**src/rtl/acm_queued.sv**
```systemverilog
// Register-file SECDED checker with a queued repair write-back path.
// Optional background scrubber enabled by defining ACM_SCRUB_EN.
module acm_queued #(
  parameter int REGS         = 32,
  parameter int RPORTS       = 2,
  parameter int QDEPTH       = 2,
  parameter int SCRUB_PERIOD = 16,
  localparam int AW          = $clog2(REGS)
) (
  input  logic                 s_clk_i,
  input  logic                 s_resetn_i,
  input  logic                 s_wb_we_i,
  input  logic [AW-1:0]        s_wb_add_i,
  input  logic [31:0]          s_wb_val_i,
  input  logic [RPORTS*AW-1:0] s_r_add_i,
  input  logic [RPORTS*32-1:0] s_r_val_i,
  input  logic [RPORTS-1:0]    s_fwd_i,
  output logic [RPORTS-1:0]    s_ce_o,
  output logic [RPORTS-1:0]    s_uce_o,
  output logic                 s_we_o,
  output logic [AW-1:0]        s_add_o,
  output logic [31:0]          s_val_o,
  output logic                 s_qfull_o,
  output logic                 s_drop_o,
  output logic [15:0]          s_fix_cnt_o,
  output logic                 s_scrub_req_o,
  output logic [AW-1:0]        s_scrub_add_o,
  input  logic [31:0]          s_scrub_val_i,
  output logic                 s_scrub_uce_o
);

  localparam int CW = $clog2(QDEPTH + 1);

  typedef struct packed {
    logic          vld;
    logic [AW-1:0] add;
    logic [31:0]   val;
  } ent_t;

  // Data bit k sits at the k-th non-power-of-two
  // Hamming position (3..38); bit 6 is overall parity.
  function automatic logic [6:0] ecc_enc(
    input logic [31:0] d
  );
    logic [6:0] c;
    int k;
    c = '0;
    k = 0;
    for (int p = 3; p < 39; p++) begin
      if ((p & (p - 1)) != 0) begin
        if (d[k]) c = c ^ {1'b1, p[5:0]};
        k++;
      end
    end
    return c;
  endfunction

  function automatic logic [31:0] ecc_fix(
    input logic [31:0] d,
    input logic [6:0]  s
  );
    logic [31:0] r;
    int k;
    r = d;
    k = 0;
    for (int p = 3; p < 39; p++) begin
      if ((p & (p - 1)) != 0) begin
        if (s[5:0] == p[5:0]) r[k] = ~r[k];
        k++;
      end
    end
    return r;
  endfunction

  logic [6:0]    chk_q [REGS];
  logic [6:0]    chk_d [REGS];
  ent_t          q_q [QDEPTH];
  ent_t          q_d [QDEPTH];
  logic [CW-1:0] cnt_q, cnt_d;
  logic [15:0]   fix_q, fix_d;

  logic [AW-1:0] r_add [RPORTS];
  logic [31:0]   r_val [RPORTS];
  logic [6:0]    r_syn [RPORTS];

  logic          p_want;
  logic [AW-1:0] p_add;
  logic [31:0]   p_val;

  logic          sc_ce;
  logic [AW-1:0] sc_add;
  logic [31:0]   sc_val;

  logic          want, dup, full;
  logic          acc, drop, pop, issue;
  logic [AW-1:0] e_add;
  logic [31:0]   e_val;
  logic [CW-1:0] wr_idx;

  always_comb begin
    s_ce_o  = '0;
    s_uce_o = '0;
    p_want  = 1'b0;
    p_add   = '0;
    p_val   = '0;
    for (int p = 0; p < RPORTS; p++) begin
      r_add[p] = s_r_add_i[p*AW +: AW];
      r_val[p] = s_r_val_i[p*32 +: 32];
      r_syn[p] = ecc_enc(r_val[p]) ^ chk_q[r_add[p]];
      if (r_add[p] != '0) begin
        s_ce_o[p]  = r_syn[p][6];
        s_uce_o[p] = ~r_syn[p][6] & (|r_syn[p][5:0]);
      end
      // Later ports overwrite: highest index wins.
      if (s_ce_o[p] && !s_fwd_i[p] &&
          !(s_wb_we_i && s_wb_add_i == r_add[p])) begin
        p_want = 1'b1;
        p_add  = r_add[p];
        p_val  = ecc_fix(r_val[p], r_syn[p]);
      end
    end
  end

  always_comb begin
    want  = p_want;
    e_add = p_add;
    e_val = p_val;
    if (!p_want && sc_ce) begin
      want  = 1'b1;
      e_add = sc_add;
      e_val = sc_val;
    end
    dup = 1'b0;
    for (int i = 0; i < QDEPTH; i++) begin
      if (CW'(i) < cnt_q && q_q[i].vld &&
          q_q[i].add == e_add) dup = 1'b1;
    end
    full   = (cnt_q == CW'(QDEPTH));
    issue  = (cnt_q != '0) && q_q[0].vld && !s_wb_we_i;
    pop    = (cnt_q != '0) && (issue || !q_q[0].vld);
    acc    = want && !dup && (!full || pop);
    drop   = want && !dup && full && !pop;
    wr_idx = cnt_q - CW'(pop);
    cnt_d  = cnt_q - CW'(pop) + CW'(acc);

    q_d = q_q;
    for (int i = 0; i < QDEPTH; i++) begin
      if (s_wb_we_i && q_q[i].add == s_wb_add_i)
        q_d[i].vld = 1'b0;
    end
    if (pop) begin
      for (int i = 0; i < QDEPTH - 1; i++)
        q_d[i] = q_d[i+1];
      q_d[QDEPTH-1] = '0;
    end
    for (int i = 0; i < QDEPTH; i++) begin
      if (acc && CW'(i) == wr_idx)
        q_d[i] = '{vld: 1'b1, add: e_add, val: e_val};
    end

    fix_d = fix_q;
    if (issue && fix_q != 16'hFFFF)
      fix_d = fix_q + 16'd1;
  end

  always_comb begin
    s_we_o  = s_wb_we_i | issue;
    s_add_o = '0;
    s_val_o = '0;
    if (s_wb_we_i) begin
      s_add_o = s_wb_add_i;
      s_val_o = s_wb_val_i;
    end else if (issue) begin
      s_add_o = q_q[0].add;
      s_val_o = q_q[0].val;
    end
    chk_d = chk_q;
    if (s_we_o) chk_d[s_add_o] = ecc_enc(s_val_o);
  end

  assign s_qfull_o   = full;
  assign s_drop_o    = drop;
  assign s_fix_cnt_o = fix_q;

  always_ff @(posedge s_clk_i or negedge s_resetn_i) begin
    if (!s_resetn_i) begin
      for (int i = 0; i < REGS; i++) chk_q[i] <= '0;
      for (int i = 0; i < QDEPTH; i++) q_q[i] <= '0;
      cnt_q <= '0;
      fix_q <= '0;
    end else begin
      chk_q <= chk_d;
      q_q   <= q_d;
      cnt_q <= cnt_d;
      fix_q <= fix_d;
    end
  end

`ifdef ACM_SCRUB_EN
  localparam int WCW = $clog2(SCRUB_PERIOD + 1);

  typedef enum logic [1:0] {
    S_IDLE, S_WAIT, S_READ, S_CHECK
  } sc_st_t;

  sc_st_t         st_q, st_d;
  logic [WCW-1:0] wcnt_q, wcnt_d;
  logic [AW-1:0]  ptr_q, ptr_d, ptr_nx;
  logic           disc_q, disc_d;
  logic [6:0]     sc_syn;
  logic           wb_hit, chk_ok;

  assign sc_syn = ecc_enc(s_scrub_val_i) ^ chk_q[ptr_q];
  assign wb_hit = s_wb_we_i && s_wb_add_i == ptr_q;
  assign chk_ok = (st_q == S_CHECK) && !disc_q && !wb_hit;
  assign sc_ce  = chk_ok && sc_syn[6];
  assign sc_add = ptr_q;
  assign sc_val = ecc_fix(s_scrub_val_i, sc_syn);
  assign ptr_nx = (ptr_q == AW'(REGS - 1)) ?
                  AW'(1) : ptr_q + AW'(1);

  always_comb begin
    st_d          = st_q;
    wcnt_d        = wcnt_q;
    ptr_d         = ptr_q;
    disc_d        = disc_q;
    s_scrub_req_o = 1'b0;
    s_scrub_add_o = '0;
    s_scrub_uce_o = 1'b0;
    unique case (st_q)
      S_IDLE: begin
        st_d   = S_WAIT;
        wcnt_d = '0;
      end
      S_WAIT: begin
        if (s_wb_we_i || cnt_q != '0) begin
          wcnt_d = '0;
        end else if (wcnt_q == WCW'(SCRUB_PERIOD - 1)) begin
          st_d   = S_READ;
          wcnt_d = '0;
        end else begin
          wcnt_d = wcnt_q + WCW'(1);
        end
      end
      S_READ: begin
        s_scrub_req_o = 1'b1;
        s_scrub_add_o = ptr_q;
        disc_d        = wb_hit;
        st_d          = S_CHECK;
      end
      S_CHECK: begin
        st_d   = S_WAIT;
        wcnt_d = '0;
        disc_d = 1'b0;
        // A CE that could not be queued is retried next round.
        if (chk_ok) begin
          if (sc_syn[6]) begin
            if (!p_want && !drop) ptr_d = ptr_nx;
          end else begin
            s_scrub_uce_o = |sc_syn[5:0];
            ptr_d         = ptr_nx;
          end
        end
      end
      default: st_d = S_IDLE;
    endcase
  end

  always_ff @(posedge s_clk_i or negedge s_resetn_i) begin
    if (!s_resetn_i) begin
      st_q   <= S_IDLE;
      wcnt_q <= '0;
      ptr_q  <= AW'(1);
      disc_q <= 1'b0;
    end else begin
      st_q   <= st_d;
      wcnt_q <= wcnt_d;
      ptr_q  <= ptr_d;
      disc_q <= disc_d;
    end
  end
`else
  logic scrub_unused;

  assign scrub_unused  = ^s_scrub_val_i;
  assign sc_ce         = 1'b0;
  assign sc_add        = '0;
  assign sc_val        = '0;
  assign s_scrub_req_o = 1'b0;
  assign s_scrub_add_o = '0;
  assign s_scrub_uce_o = 1'b0;
`endif

endmodule

```
**config.mk**
```make
export PLATFORM = ihp-sg13g2
export DESIGN_NAME = acm_queued
export DESIGN_NICKNAME = d
export VERILOG_FILES = /design/src/rtl/acm_queued.sv
export SDC_FILE = /design/constraint.sdc
export NUM_CORES = 1
export LEC_CHECK = 0
export BUFFER_PORTS_ARGS = -buffer_cell sg13g2_buf_2
export CAP_MARGIN = 20
export CORE_MARGIN = 25
export CORE_UTILIZATION = 40
export CTS_BUF_LIST = sg13g2_buf_2
export DETAILED_ROUTE_END_ITERATION = 8
export GPL_ROUTABILITY_DRIVEN = 0
export MAX_ROUTING_LAYER = Metal4
export PLACE_DENSITY_LB_ADDON = 0.25
export SLEW_MARGIN = 20
export SYNTH_ARGS = -nofsm -noshare
export SYNTH_HDL_FRONTEND = slang
export SYNTH_SLANG_ARGS = --single-unit
```
**constraint.sdc**
```tcl
create_clock -name s_clk_i -period 4 [get_ports s_clk_i]
set_clock_uncertainty 0.15 [all_clocks]
set_input_delay 0.8 -clock s_clk_i [delete_from_list [all_inputs] [get_ports s_clk_i]]
set_output_delay 0.8 -clock s_clk_i [all_outputs]
set_load 0.01 [all_outputs]
```
**ihp-sg13g2_excerpts/config.mk**
```make
# Some lines of ihp-sg13g2/config.mk
# The design's config.mk overrides what is set with ?=.
export DONT_USE_CELLS += \
sg13g2_lgcp_1 \
sg13g2_sighold \
sg13g2_slgcp_1 \
sg13g2_dfrbp_2
export IO_PLACER_V ?= Metal2
export IO_PLACER_H ?= Metal3
export MIN_ROUTING_LAYER    ?= Metal2
export MAX_ROUTING_LAYER    ?= Metal5
```
**ihp-sg13g2_excerpts/tech.lef**
```lef
# Some lines of ihp-sg13g2/lef/sg13g2_tech.lef
LAYER Metal2
  TYPE ROUTING ;
  DIRECTION VERTICAL ;
  PITCH 0.48 ;
  WIDTH 0.20 ;
END Metal2
LAYER Metal3
  TYPE ROUTING ;
  DIRECTION HORIZONTAL ;
  PITCH 0.42 ;
  WIDTH 0.20 ;
END Metal3
LAYER Metal4
  TYPE ROUTING ;
  DIRECTION VERTICAL ;
  PITCH 0.48 ;
  WIDTH 0.20 ;
END Metal4
LAYER Metal5
  TYPE ROUTING ;
  DIRECTION HORIZONTAL ;
  PITCH 0.42 ;
  WIDTH 0.20 ;
END Metal5
# Some lines of ihp-sg13g2/lef/sg13g2_stdcell.lef
SITE CoreSite
  CLASS CORE ;
  SIZE 0.48 BY 3.78 ;
END CoreSite
```
**ihp-sg13g2_excerpts/setRC.tcl**
```tcl
# Some lines of ihp-sg13g2/setRC.tcl
# kohm/um and pF/um, for estimates until the routed wires are extracted.
set_layer_rc -layer Metal2 -resistance 2.53519E-03 -capacitance 1.69121E-04
set_layer_rc -layer Metal3 -resistance 1.54329E-03 -capacitance 1.82832E-04
set_layer_rc -layer Metal4 -resistance 6.31424E-04 -capacitance 1.66454E-04
set_layer_rc -layer Metal5 -resistance 6.84051E-04 -capacitance 8.57431E-05
set_wire_rc -signal -resistance 2.07259E-03 -capacitance 1.73072E-04
set_wire_rc -clock -resistance 2.48603E-03 -capacitance 1.44812E-04
```
**ihp-sg13g2_excerpts/cells.lib**
```liberty
/* Excerpt of the cell library that the flow read, with its values unchanged. Cells: for some kinds
   of gate, the type with the most total area after synthesis of run 1. Some cells of the worst
   setup path after synthesis of run 1 are included. Delay tables are given for some arcs of that
   path. Of an arc's conditions, only those that set its delay on the path are kept. Other cells,
   attributes and tables are omitted. */
/* ihp-sg13g2/lib/sg13g2_stdcell_typ_1p20V_25C.lib */
library (sg13g2_stdcell_typ_1p20V_25C) {
  delay_model : table_lookup;
  capacitive_load_unit (1,pf);
  leakage_power_unit : "1pW";
  time_unit : "1ns";
  voltage_unit : "1V";
  nom_temperature : 25;
  nom_voltage : 1.2;
  operating_conditions (sg13g2_stdcell_typ_1p20V_25C) {
    process : 1;
    temperature : 25;
    voltage : 1.2;
  }
  lu_table_template (TIMING_DELAY_7x7ds1) {
    variable_1 : input_net_transition;
    variable_2 : total_output_net_capacitance;
  }
  cell (sg13g2_a22oi_1) {
    area : 10.8486;
    pin (Y) {
      direction : "output";
      function : "!((A1*A2)+(B1*B2))";
      max_capacitance : 0.3;
      timing () {
        related_pin : "A2";
        timing_sense : negative_unate;
        timing_type : combinational;
        when : "(A1 * B1)";
        cell_fall (TIMING_DELAY_7x7ds1) {
          index_1 ("0.0186, 0.0966, 0.174, 0.3294, 0.6408, 1.263, 2.5074");
          index_2 ("0.001, 0.0234, 0.039, 0.0648, 0.108, 0.18, 0.3");
          values ( \
            "0.0483823, 0.143352, 0.207556, 0.313234, 0.489833, 0.783476, 1.27286", \
            "0.0785711, 0.180684, 0.24529, 0.35105, 0.527692, 0.821877, 1.31111", \
            "0.0991092, 0.213344, 0.280313, 0.387183, 0.563914, 0.857796, 1.34772", \
            "0.128457, 0.267354, 0.341973, 0.455268, 0.635353, 0.929886, 1.41931", \
            "0.169431, 0.35269, 0.443231, 0.572798, 0.768603, 1.07312, 1.56514", \
            "0.22376, 0.479604, 0.596449, 0.759849, 0.99071, 1.33081, 1.84813", \
            "0.296955, 0.653392, 0.818748, 1.03711, 1.3335, 1.7479, 2.33821" \
          );
        }
      }
    }
    pin (A1) {
      direction : "input";
      capacitance : 0.00310361;
    }
    pin (A2) {
      direction : "input";
      capacitance : 0.00309569;
    }
    pin (B1) {
      direction : "input";
      capacitance : 0.00303787;
    }
    pin (B2) {
      direction : "input";
      capacitance : 0.00301539;
    }
  }
  cell (sg13g2_dfrbpq_1) {
    area : 48.9888;
    cell_leakage_power : 510.516;
    pin (Q) {
      direction : "output";
      function : "IQ";
      max_capacitance : 0.3;
    }
    pin (CLK) {
      direction : "input";
      capacitance : 0.00276968;
    }
    pin (D) {
      direction : "input";
      capacitance : 0.00141962;
    }
    pin (RESET_B) {
      direction : "input";
      capacitance : 0.00508666;
    }
    ff (IQ,IQN) {
      clear : "RESET_B'";
      clocked_on : "CLK";
      next_state : "D";
    }
  }
  cell (sg13g2_mux4_1) {
    area : 38.1024;
    cell_leakage_power : 464.975;
    pin (X) {
      direction : "output";
      function : "(A0*(!S0*!S1))+(A1*(S0*!S1))+(A2*(!S0*S1))+(A3*(S0*S1))";
      max_capacitance : 0.3;
    }
    pin (A0) {
      direction : "input";
      capacitance : 0.0027824;
    }
    pin (A1) {
      direction : "input";
      capacitance : 0.00275974;
    }
    pin (A2) {
      direction : "input";
      capacitance : 0.00278105;
    }
    pin (A3) {
      direction : "input";
      capacitance : 0.00284281;
    }
    pin (S0) {
      direction : "input";
      capacitance : 0.00824878;
    }
    pin (S1) {
      direction : "input";
      capacitance : 0.00501805;
    }
  }
  cell (sg13g2_nor2_1) {
    area : 7.2576;
    cell_leakage_power : 82.9235;
    pin (Y) {
      direction : "output";
      function : "!(A+B)";
      max_capacitance : 0.3;
    }
    pin (A) {
      direction : "input";
      capacitance : 0.00304068;
    }
    pin (B) {
      direction : "input";
      capacitance : 0.00291906;
    }
  }
  cell (sg13g2_nor4_1) {
    area : 10.8864;
    pin (Y) {
      direction : "output";
      function : "!(A+B+C+D)";
      max_capacitance : 0.3;
      timing () {
        related_pin : "C";
        timing_sense : negative_unate;
        timing_type : combinational;
        cell_rise (TIMING_DELAY_7x7ds1) {
          index_1 ("0.0186, 0.0966, 0.174, 0.3294, 0.6408, 1.263, 2.5074");
          index_2 ("0.001, 0.0234, 0.039, 0.0648, 0.108, 0.18, 0.3");
          values ( \
            "0.0976314, 0.364548, 0.54786, 0.850522, 1.35733, 2.20188, 3.60953", \
            "0.121566, 0.390387, 0.574334, 0.877756, 1.38513, 2.22972, 3.63807", \
            "0.138547, 0.414868, 0.598958, 0.902999, 1.41077, 2.25563, 3.66303", \
            "0.163263, 0.464243, 0.65016, 0.954189, 1.46602, 2.3075, 3.71508", \
            "0.196513, 0.553397, 0.750414, 1.06015, 1.56927, 2.41505, 3.82401", \
            "0.248166, 0.692321, 0.918785, 1.25439, 1.78005, 2.62844, 4.03674", \
            "0.331906, 0.897811, 1.17703, 1.5711, 2.1554, 3.04668, 4.46944" \
          );
        }
      }
    }
    pin (A) {
      direction : "input";
      capacitance : 0.00298675;
    }
    pin (B) {
      direction : "input";
      capacitance : 0.003003;
    }
    pin (C) {
      direction : "input";
      capacitance : 0.00297233;
    }
    pin (D) {
      direction : "input";
      capacitance : 0.00283259;
    }
  }
  cell (sg13g2_or4_2) {
    area : 16.3296;
    pin (X) {
      direction : "output";
      function : "(A+B+C+D)";
      max_capacitance : 0.6;
      timing () {
        related_pin : "C";
        timing_sense : positive_unate;
        timing_type : combinational;
        cell_fall (TIMING_DELAY_7x7ds1) {
          index_1 ("0.0186, 0.0966, 0.174, 0.3294, 0.6408, 1.263, 2.5074");
          index_2 ("0.001, 0.0468, 0.078, 0.1296, 0.216, 0.36, 0.6");
          values ( \
            "0.211683, 0.317055, 0.362439, 0.427945, 0.529267, 0.690957, 0.958094", \
            "0.237544, 0.34299, 0.38849, 0.453937, 0.555329, 0.717549, 0.984535", \
            "0.261005, 0.366737, 0.412051, 0.478225, 0.579426, 0.741458, 1.00834", \
            "0.301231, 0.40928, 0.455174, 0.521538, 0.623385, 0.785825, 1.05291", \
            "0.364606, 0.477684, 0.524316, 0.591568, 0.69439, 0.857331, 1.12471", \
            "0.453635, 0.577724, 0.626715, 0.694955, 0.797825, 0.961236, 1.2299", \
            "0.578839, 0.722045, 0.775719, 0.848553, 0.954379, 1.1182, 1.3852" \
          );
        }
      }
    }
    pin (A) {
      direction : "input";
      capacitance : 0.00256792;
    }
    pin (B) {
      direction : "input";
      capacitance : 0.00249513;
    }
    pin (C) {
      direction : "input";
      capacitance : 0.0024635;
    }
    pin (D) {
      direction : "input";
      capacitance : 0.00237806;
    }
  }
  cell (sg13g2_xnor2_1) {
    area : 14.5152;
    cell_leakage_power : 194.767;
    pin (Y) {
      direction : "output";
      function : "!(A^B)";
      max_capacitance : 0.3;
    }
    pin (A) {
      direction : "input";
      capacitance : 0.00562179;
    }
    pin (B) {
      direction : "input";
      capacitance : 0.00508831;
    }
  }
}
```
-- Use of the excerpt's cells after synthesis of run 1
- cells by type (cell type ; number ; area of all instances (um^2)):
    dfrbpq_1 ; 318 ; 15578.4
    mux4_1 ; 131 ; 4991.4
    xnor2_1 ; 229 ; 3324.0
    nor2_1 ; 249 ; 1807.1
    nor4_1 ; 9 ; 98.0
    a22oi_1 ; 4 ; 43.4
    or4_2 ; 1 ; 16.3
    other types (30) ; 1202 ; 12336.1
    total ; 2143 ; 38194.8

-- Cell delays on the worst setup path before layout of run 1
OpenSTA, ideal clock, no wires.
- kind: input to output
- arrival at the input port: 0.8000 ns
- arcs (cell type ; timing arc ; transitions ; slew at the input (ns) ; output load (pF) ; arc delay (ns)):
    buf_8 ; A -> X ; rise -> rise ; 0.0000 ; 0.0272 ; 0.0570
    buf_16 ; A -> X ; rise -> rise ; 0.0262 ; 0.0808 ; 0.0754
    mux4_1 ; S0 -> X ; rise -> fall ; 0.0342 ; 0.0028 ; 0.2092
    mux4_1 ; A3 -> X ; fall -> fall ; 0.0379 ; 0.0028 ; 0.1859
    mux2_1 ; A1 -> X ; fall -> fall ; 0.0384 ; 0.0056 ; 0.1204
    xnor2_1 ; A -> Y ; fall -> rise ; 0.0429 ; 0.0153 ; 0.1481
    mux2_2 ; S -> X ; rise -> fall ; 0.1592 ; 0.0084 ; 0.2233
    buf_8 ; A -> X ; fall -> fall ; 0.0447 ; 0.0309 ; 0.0861
    or4_2 ; C -> X ; fall -> fall ; 0.0279 ; 0.0084 ; 0.2318
    buf_8 ; A -> X ; fall -> fall ; 0.0612 ; 0.0086 ; 0.0860
    nand3b_1 ; C -> Y ; fall -> rise ; 0.0204 ; 0.0032 ; 0.0384
    a22oi_1 ; A2 -> Y ; rise -> fall ; 0.0468 ; 0.0029 ; 0.0676
    nand4_1 ; C -> Y ; fall -> rise ; 0.0528 ; 0.0062 ; 0.0634
    nand3_1 ; B -> Y ; rise -> fall ; 0.0546 ; 0.0084 ; 0.1114
    buf_8 ; A -> X ; fall -> fall ; 0.1034 ; 0.0193 ; 0.1089
    nor4_1 ; C -> Y ; fall -> rise ; 0.0258 ; 0.0100 ; 0.2072
- arrival: 2.8205 ns
- required time: 3.0500 ns
- path slack: 0.2295 ns

==> results of run 1 <==
Yosys cell counts, drive strengths merged:
master / number
inv: 24
nand3: 15
nand2b: 28
a221oi: 1
tielo: 1
or4: 2
and3: 2
o21ai: 143
nor4: 10
nor2: 249
and2: 24
mux4: 131
a22oi: 4
and4: 2
nand3b: 6
or3: 5
nand2: 212
xnor2: 229
a21o: 1
mux2: 132
a21oi: 193
nand4: 9
xor2: 83
nor3: 15
nor2b: 51
buf: 247
or2: 6
dfrbpq: 318
layout by cell type, fill, tap and decap left out, types with 6 or more instances in the layout:
| cell type | netlist | routed |
|---|---|---|
| nand2_1 | 212 | 212 |
| nand4_1 | 9 | 9 |
| inv_1 | 23 | 60 |
| mux4_1 | 131 | 131 |
| nand2b_1 | 28 | 28 |
| buf_1 | 160 | 256 |
| buf_4 | 14 | 13 |
| tielo | 1 | 7 |
| and2_1 | 24 | 24 |
| a21oi_1 | 193 | 192 |
| mux2_1 | 131 | 131 |
| o21ai_1 | 143 | 143 |
| nor2b_1 | 51 | 51 |
| nand3b_1 | 6 | 6 |
| nor2_1 | 249 | 248 |
| xor2_1 | 83 | 83 |
| nor3_1 | 15 | 15 |
| buf_8 | 15 | 12 |
| nor4_1 | 9 | 7 |
| buf_2 | 54 | 303 |
| dfrbpq_1 | 318 | 318 |
| xnor2_1 | 229 | 229 |
| inv_2 | 1 | 12 |
| nand3_1 | 15 | 15 |
sequential cells by signal, summed over array words and instances (netlist names):
| signal | cells |
|---|---|
| cnt_q | 2 |
| q_q | 76 |
| chk_q | 224 |
| s_fix_cnt_o | 16 |
path summary, 6_finish.rpt:
path                                   end  cells past startpoint
setup / recovery                  s_drop_o                     16
hold / removal             s_fix_cnt_o[10]                      1
setup reg to reg                 chk_q[87]                     14
hold reg to reg            s_fix_cnt_o[10]                      1
max in group asynchronous  s_fix_cnt_o[10]                      5
min in group asynchronous         chk_q[2]                      1
metal layers:
layer	up-vias	share of wire [%]	track usage, %
Metal1	8354	-	-
Metal3	326	48	15.7
Metal2	7937	49	20.7
Metal5	-	0	-
Metal4	0	3.5	0.662
worst max-delay path, stage by stage:
cell     delay, ns
buf_2         0.13
buf_4         0.17
mux4_1        0.19
mux4_1        0.21
o21ai_1       0.15
xnor2_1       0.11
xnor2_1       0.10
buf_2         0.13
nor4_2        0.19
buf_2         0.13
o21ai_1       0.07
a22oi_1       0.11
nand4_1       0.17
nand3_1       0.11
nor4_2        0.06
buf_2         0.09
layout make-up:
| type | instances | area [µm²] |
|---|---|---|
| fill | 5704 | 53100 |
| multi-input combinational | 1553 | 20100 |
| sequential | 318 | 15600 |
| timing repair buffer | 487 | 4200 |
| clock buffer | 97 | 880 |
| clock inverter | 49 | 292 |
| inverter | 24 | 132 |
| tie | 7 | 50.8 |
| antenna | 1 | 5.44 |
timing repair:
action | in CTS | in global routing
setup buffers | 0 | 8
gates resized for setup | 0 | 6
setup endpoints to repair | 0 | 2
metrics by stage:
stage / hold WS, ns / instances / area [µm²]
final: 0.148 / 2536 / 41300
after global routing: 0.165 / 2536 / 41300
after CTS: 0.153 / 2527 / 41100
after detailed placement: 0.139 / 2381 / 40000
after global placement: 0.132 / 2381 / 40000
after floorplan: 0.122 / 2149 / 38200
power by group through the flow:
stage / clock (mW) / combinational [mW] / sequential [mW]
finish: 1.37 / 6.83 / 6.73
floorplan: 0 / 4.98 / 6.53
CTS: 1.36 / 6.77 / 6.72
global route: 1.51 / 7.47 / 6.83
global placement: 0 / 6.65 / 6.75
detailed placement: 0 / 6.73 / 6.79
kinds of logic (layout without fill, tap and decap cells):
family,count (synthesis),after routing,share of synthesized area [%]
xor+xnor,312,312,11.9
buf+inv,271,657,6.60
mux,263,263,19.3
simple gates,636,636,13.2
compound gates,342,342,8.17
other cells,1,8,0.0190
flops,318,318,40.8
==> results.toml, run 1 <==
[power_and_ir_drop]
p_sw_share_pct = 35.5
power.internal_mw = 9.63
total_power_mw = 14.9
leakage_nw = 3520
power_density_nw_per_um2 = 362
clkPwrFrac_pct = 9.2
switchingPower_mw = 5.29
vdd_drop_max_mv = 18.9
seq_power_share_pct = 45.1
combinationalPowerShare_pct = 45.7

[cts]
clockBufferDepth = 3
cts.sinks = 318
htreeDepth = 4
cts_made_buffers = 94
insertion_delay_ns = 0.57
cts_tree = "built"
path_clk_slew_ns = 0.05
cts_hold_buf = 0
cts-root-buf = "buf_2"

[placement]
dp_slack_ns = 0.0508
place.port_buffers = 175
dp.final_hpwl_mm = 74.1

[floorplanning]
pin_count = 215
core_um2 = 94400
fp.dieH_um = 359
start_util_pct = 40.5
tapCellCount = 0
die-area_um2 = 129000
die_w_um = 359
rows = 81

[timing]
setup_tns_ns = 0
rsz0062_at_grt = "yes"
report.final.slew_viol_count = 0
setup_viol_count_final = 0
worst_pin_slew_ns = 0.702
finalHoldViolCount = 0
drv_fanout = 1
post-route-period-util_pct = 96.8
slew_headroom_pct = 72.0
clock.fmax_mhz = 258
setup_ws_ns = 0.128
finalCriticalPeriod_ns = 3.87

[drt]
drcViolationCount = 0
drt-pass1-iter-count = 4
antenna_violating_nets_post_route = 0
wl_metal2_mm = 44.7
routed-via-count = 16600
detail_route.vias_per_cell = 6.55
totalWireLength_mm = 92.0
wl_per_cell_um = 36.3
dr_wl_metal4_mm = 3.24
drt_first_iter_violations = 939
metal3_length_mm = 44.1

[critical_path]
r2r-start = "cnt_q[1]"
crit_arrival_ns = 2.92
startpoint_type = "input pin"
crit_path_end_kind = "primary output"
reg2reg_slack_ns = 0.52
cp-startpoint = "s_r_add_i[1]"
required_ns = 3.05
crit_fanout = 8
worst-setup-path-type = "input pin to primary output"

[finish]
area_delta_synth_final_pct = 8.01
utilization_pct = 43.7
drive_above_1_share_pct = 13.8
nets = 2633

[grt]
grt_pass1_wl_mm = 135
grt_usage_pct = 12.6
grt_antenna_before_repair = 1
grt_pass1_vias = 17700
grt_remaining_overflow = 0
grt_max_degree = 17

[synthesis]
yosysSeqAreaShare_pct = 40.8
ys_warn_count = 1
synth_area_per_cell_um2 = 17.8
netlist_instances = 2143
synth_top_area_share_pct = 40.8
synthTopCellsByArea = "dfrbpq_1 41%, mux4_1 13%, xnor2_1 8.7%"
synth_top_area_cell = "dfrbpq_1"
synth_seq_cells = 318
ys_types = 37
syn-cell-area_um2 = 38200

[outcome]
outcome = "finished, violations left"
violations = "max-fanout violations"

[min_path]
hold_path.startpoint = "s_fix_cnt_o[10]"
hold_path_class = "register to register"

[flow_run]
maxCapViolCount = 0
Note: power is estimated with default switching activity, not from simulation.
==> run 2, diff against run 1 <==
- CTS_BUF_LIST: sg13g2_buf_2 -> unset
==> results.toml, run 2 (same netlist as run 1, synthesis figures left out) <==
[cts]
htreeDepth = 3
clockBufferDepth = 3
insertion_delay_ns = 0.29
cts_tree = "built"
cts-root-buf = "buf_16"
cts.sinks = 318
cts_made_buffers = 49
path_clk_slew_ns = 0.02

[finish]
fin_area_um2 = 42300
area_delta_synth_final_pct = 10.8
fill_cells = 5546
final_cell_mix = "318 x dfrbpq_1, 256 x buf_1, 248 x nor2_1"
largest_reg_flops = 224
nets = 2588
final_common_cell = "dfrbpq_1"
drive_above_1_share_pct = 11.9
seqCellArea_um2 = 15600
layout.cells.non_filler = 2439
utilization_pct = 44.8
antenna_cells = 0
multiInputGateArea_um2 = 20100
largest-register = "chk_q"

[floorplanning]
pin_count = 215
start_util_pct = 40.5
rows = 81
fp.dieH_um = 359
tapCellCount = 0
die_w_um = 359
die-area_um2 = 129000
core_um2 = 94400

[timing]
worst_pin_slew_ns = 0.719
setup_ws_ns = 0.116
post-route-period-util_pct = 97.1
setup_tns_ns = 0
finalHoldViolCount = 0
finalCriticalPeriod_ns = 3.88
slew_headroom_pct = 71.3
fin_hold_ws_ns = 0.141
drv_fanout = 0
clock.fmax_mhz = 257
rsz0062_at_grt = "yes"
setup_viol_count_final = 0
report.final.slew_viol_count = 0

[placement]
placed_area_um2 = 40000
dp.final_hpwl_mm = 74.1
placed_cells = 2381
dp_slack_ns = 0.0508
place.port_buffers = 175

[power_and_ir_drop]
vdd_drop_max_mv = 19.0
total_power_mw = 16.4
leakage_nw = 3510
power_density_nw_per_um2 = 387

[critical_path]
crit_path_end_kind = "primary output"
required_ns = 3.05
worst-setup-path-type = "input pin to primary output"
r2r-start = "cnt_q[1]"
startpoint_type = "input pin"
crit_fanout = 8
crit_arrival_ns = 2.93
cp-startpoint = "s_r_add_i[1]"

[grt]
grt_antenna_before_repair = 0
grt_pass1_vias = 17400
grt_pass1_wl_mm = 134
grt_remaining_overflow = 0
grt_max_degree = 9
grt_usage_pct = 12.6

[drt]
metal3_length_mm = 44.3
drt-pass1-iter-count = 4
detail_route.vias_per_cell = 6.75
routed-via-count = 16500
dr_wl_metal4_mm = 2.78
drt_first_iter_violations = 965
totalWireLength_mm = 91.8
antenna_violating_nets_post_route = 0
wl_per_cell_um = 37.6
wl_metal2_mm = 44.8
drcViolationCount = 0

[outcome]
outcome = "complete, no violations"

[min_path]
hold_path_class = "register to register"
hold_path.startpoint = "s_fix_cnt_o[10]"

[flow_run]
maxCapViolCount = 0
## run 2: cell count changes in the layout (fill, tap and decap cells not counted)
cell / delta
buf_16: +49
buf_2: -97
inv_1: -37
antennanp: -1
inv_4: -1
inv_2: -10
## run 2: critical path, cell delays in order
cell and delay, ns:
buf_2 0.14, buf_4 0.18, mux4_1 0.19, mux4_1 0.21
o21ai_1 0.14, xnor2_1 0.11, xnor2_1 0.10, buf_2 0.13
nor4_2 0.20, buf_2 0.14, o21ai_1 0.07, a22oi_1 0.11
nand4_1 0.16, nand3_1 0.11, nor4_2 0.06, buf_2 0.09
## run 2: repair_timing
action,in CTS,in global routing
endpoints found under the setup margin,0,2
setup buffers,0,8
hold buffers,0,0
resized for setup,0,6
## run 2: path summary, 6_finish.rpt
kind                                        end  slack [ns]  cells after the start
worst min register to register  s_fix_cnt_o[10]        0.14                      1
min in group asynchronous             chk_q[16]        0.66                      1
max in group asynchronous            chk_q[149]        2.04                      5
worst max register to register        chk_q[73]        0.57                     14
worst min-delay path            s_fix_cnt_o[10]        0.14                      1
worst max-delay path                   s_drop_o        0.12                     16
## run 2: final cells by class
type,count,area share [%]
Inverter,24,0.313
Timing Repair Buffer,487,9.92
Clock inverter,1,0.0172
Sequential cell,318,36.8
Tie cell,7,0.120
Multi-Input combinational cell,1553,47.6
Clock buffer,49,5.25
## run 2: report_power, final
| group | internal (mW) | switching (mW) | total (mW) |
|---|---|---|---|
| Clock | 1.78 | 0.972 | 2.76 |
| Combinational | 3.02 | 3.82 | 6.84 |
| Sequential | 6.13 | 0.643 | 6.77 |
| Total | 10.9 | 5.43 | 16.4 |
## run 2: layer usage
layer | track usage (%) | up-vias | part of all wire (%)
Metal1 | - | 8232 | -
Metal2 | 21.0 | 7903 | 49
Metal3 | 15.7 | 339 | 48
Metal4 | 0.286 | 0 | 3.0
Metal5 | - | - | 0
==> run 3, diff against run 2 <==
- clock period: 4 -> 3.75 ns (I/O delays scaled with it)
==> results.toml, run 3 (same netlist as run 1, synthesis figures left out) <==
[drt]
antenna_violating_nets_post_route = 0
drt-pass1-iter-count = 5
drcViolationCount = 0
routed-via-count = 16800
drt_first_iter_violations = 899
wl_per_cell_um = 36.8
detail_route.vias_per_cell = 6.65
totalWireLength_mm = 93.0

[critical_path]
r2r-end = "cnt_q[1]"
crit_chain = "buf_4, buf_1, mux4_1, mux4_1, o21ai_1, xnor2_1, xnor2_1, buf_8, buf_2, or4_1, nand3b_1, a22oi_1, nand4_1, buf_1, nand3_1, nor4_2, buf_2"
cpPeakStageDelay_ns = 0.25
cp-endpoint = "s_drop_o"
r2r-start = "chk_q[83]"
required_ns = 2.85
r2r_cells = 29
worst-setup-path-type = "input pin to primary output"
crit_fanout = 6
cp-startpoint = "s_r_add_i[2]"
crit_path_end_kind = "primary output"
startpoint_type = "input pin"
worst-path-stages = 17
cp_num_buf_inv = 6
crit_arrival_ns = 2.98
reg2reg_slack_ns = 0.38
critical-path-top-delay-family = "simple AND/OR/NAND/NOR gates"
slowest_stage = "mux4_1"

[finish]
nets = 2673
fill_cells = 5462
largest_reg_flops = 224
utilization_pct = 45.9
area_delta_synth_final_pct = 13.5
largest-register = "chk_q"
final_common_cell = "dfrbpq_1"
drive_above_1_share_pct = 13.0
fin_area_um2 = 43300
final_cell_mix = "318 x dfrbpq_1, 307 x buf_1, 247 x nor2_1"

[cts]
cts_made_buffers = 49
cts-root-buf = "buf_16"
cts_tree = "built"
htreeDepth = 3
cts.sinks = 318
path_clk_slew_ns = 0.02
clockBufferDepth = 3
insertion_delay_ns = 0.28
cts_hold_buf = 0

[power_and_ir_drop]
power_density_nw_per_um2 = 412
p_sw_share_pct = 33.0
vdd_drop_max_mv = 12.7
power.internal_mw = 12.0
leakage_nw = 3480
switchingPower_mw = 5.90
seq_power_share_pct = 40.5
clkPwrFrac_pct = 16.4
combinationalPowerShare_pct = 43.1

[timing]
setup_viol_count_final = 2
report.final.slew_viol_count = 0
post-route-period-util_pct = 103
finalHoldViolCount = 0
worst_pin_slew_ns = 0.602
finalCriticalPeriod_ns = 3.88
clock.fmax_mhz = 258
drv_fanout = 1
fin_hold_ws_ns = 0.142
slew_headroom_pct = 76.0
rsz0062_at_grt = "yes"
setup_ws_ns = -0.129

[floorplanning]
rows = 81
die_w_um = 359
fp.dieH_um = 359
start_util_pct = 40.5
tapCellCount = 0
pin_count = 215
die-area_um2 = 129000
core_um2 = 94400

[outcome]
violations = "max-fanout violations, negative setup slack"
outcome = "finished, violations left"

[placement]
placed_area_um2 = 40500
place.port_buffers = 175
dp.final_hpwl_mm = 74.6

[grt]
grt_usage_pct = 12.7
grt_pass1_wl_mm = 136
grt_pass1_vias = 17500
grt_antenna_before_repair = 0
grt_max_degree = 9
grt_remaining_overflow = 0

[min_path]
hold_path_class = "register to register"

[flow_run]
maxCapViolCount = 0
[run 3: cell count changes in the layout (fill, tap and decap cells not counted), moves of 2 or more]
cell    delta
buf_16     +5
buf_2     +19
buf_8      +9
nor4_2     +2
buf_1     +51
nor4_1     -2
[run 3: how the worst min path moves through the flow]
| stage | start | end | slack (ns) | cells after the start |
|---|---|---|---|---|
| after floorplan | chk_q[100] | chk_q[100] | 0.12 | 2 |
| after global placement | s_fix_cnt_o[7] | s_fix_cnt_o[7] | 0.13 | 1 |
| after detailed placement | chk_q[198] | chk_q[198] | 0.14 | 2 |
| after CTS | chk_q[198] | chk_q[198] | 0.15 | 2 |
| after global routing | chk_q[105] | chk_q[105] | 0.16 | 2 |
| final | s_fix_cnt_o[7] | s_fix_cnt_o[7] | 0.14 | 1 |
[run 3: what timing repair did]
action,CTS,global route
cloned,0,0
setup endpoints to repair,2,42
setup buffers,31,16
pin swaps,12,21
gates resized for setup,10,35
[run 3: through the flow]
stage	total power [mW]	TNS, ns	cells	setup WS [ns]
after CTS	17.7	0	2514	0.00452
final	17.9	-0.223	2525	-0.129
after global placement	14.5	-0.119	2433	-0.0692
after floorplan	12.3	0	2149	0.0795
after detailed placement	14.7	-0.775	2433	-0.115
after global routing	18.8	-1.14	2524	-0.256
[run 3: routing by layer]
layer / part of all wire, % / wire [µm] / GRT usage, % / vias up
Metal1: - / - / - / 8407
Metal2: 49 / 45900 / 21.4 / 8082
Metal3: 48 / 44800 / 15.7 / 308
Metal4: 2.5 / 2320 / 0.313 / 0
Metal5: 0 / 0 / - / -
[run 3: power groups by stage]
stage	clock, mW	sequential, mW	combinational (mW)
after global routing	3.07	7.36	8.36
final	2.94	7.24	7.70
after detailed placement	0	7.25	7.44
after floorplan	0	6.96	5.32
after CTS	2.95	7.23	7.54
after global placement	0	7.20	7.31
[run 3: cell type report]
type | count | area (µm²) | share of cell area, %
clock inverters | 1 | 7.26 | 0.0167
flip-flops and latches | 318 | 15600 | 35.9
diodes | 1 | 5.44 | 0.0126
multi-input cells | 1553 | 20100 | 46.5
tie cells | 7 | 50.8 | 0.117
inverters | 24 | 134 | 0.310
repair buffers | 572 | 5190 | 12.0
clock buffers | 49 | 2220 | 5.13
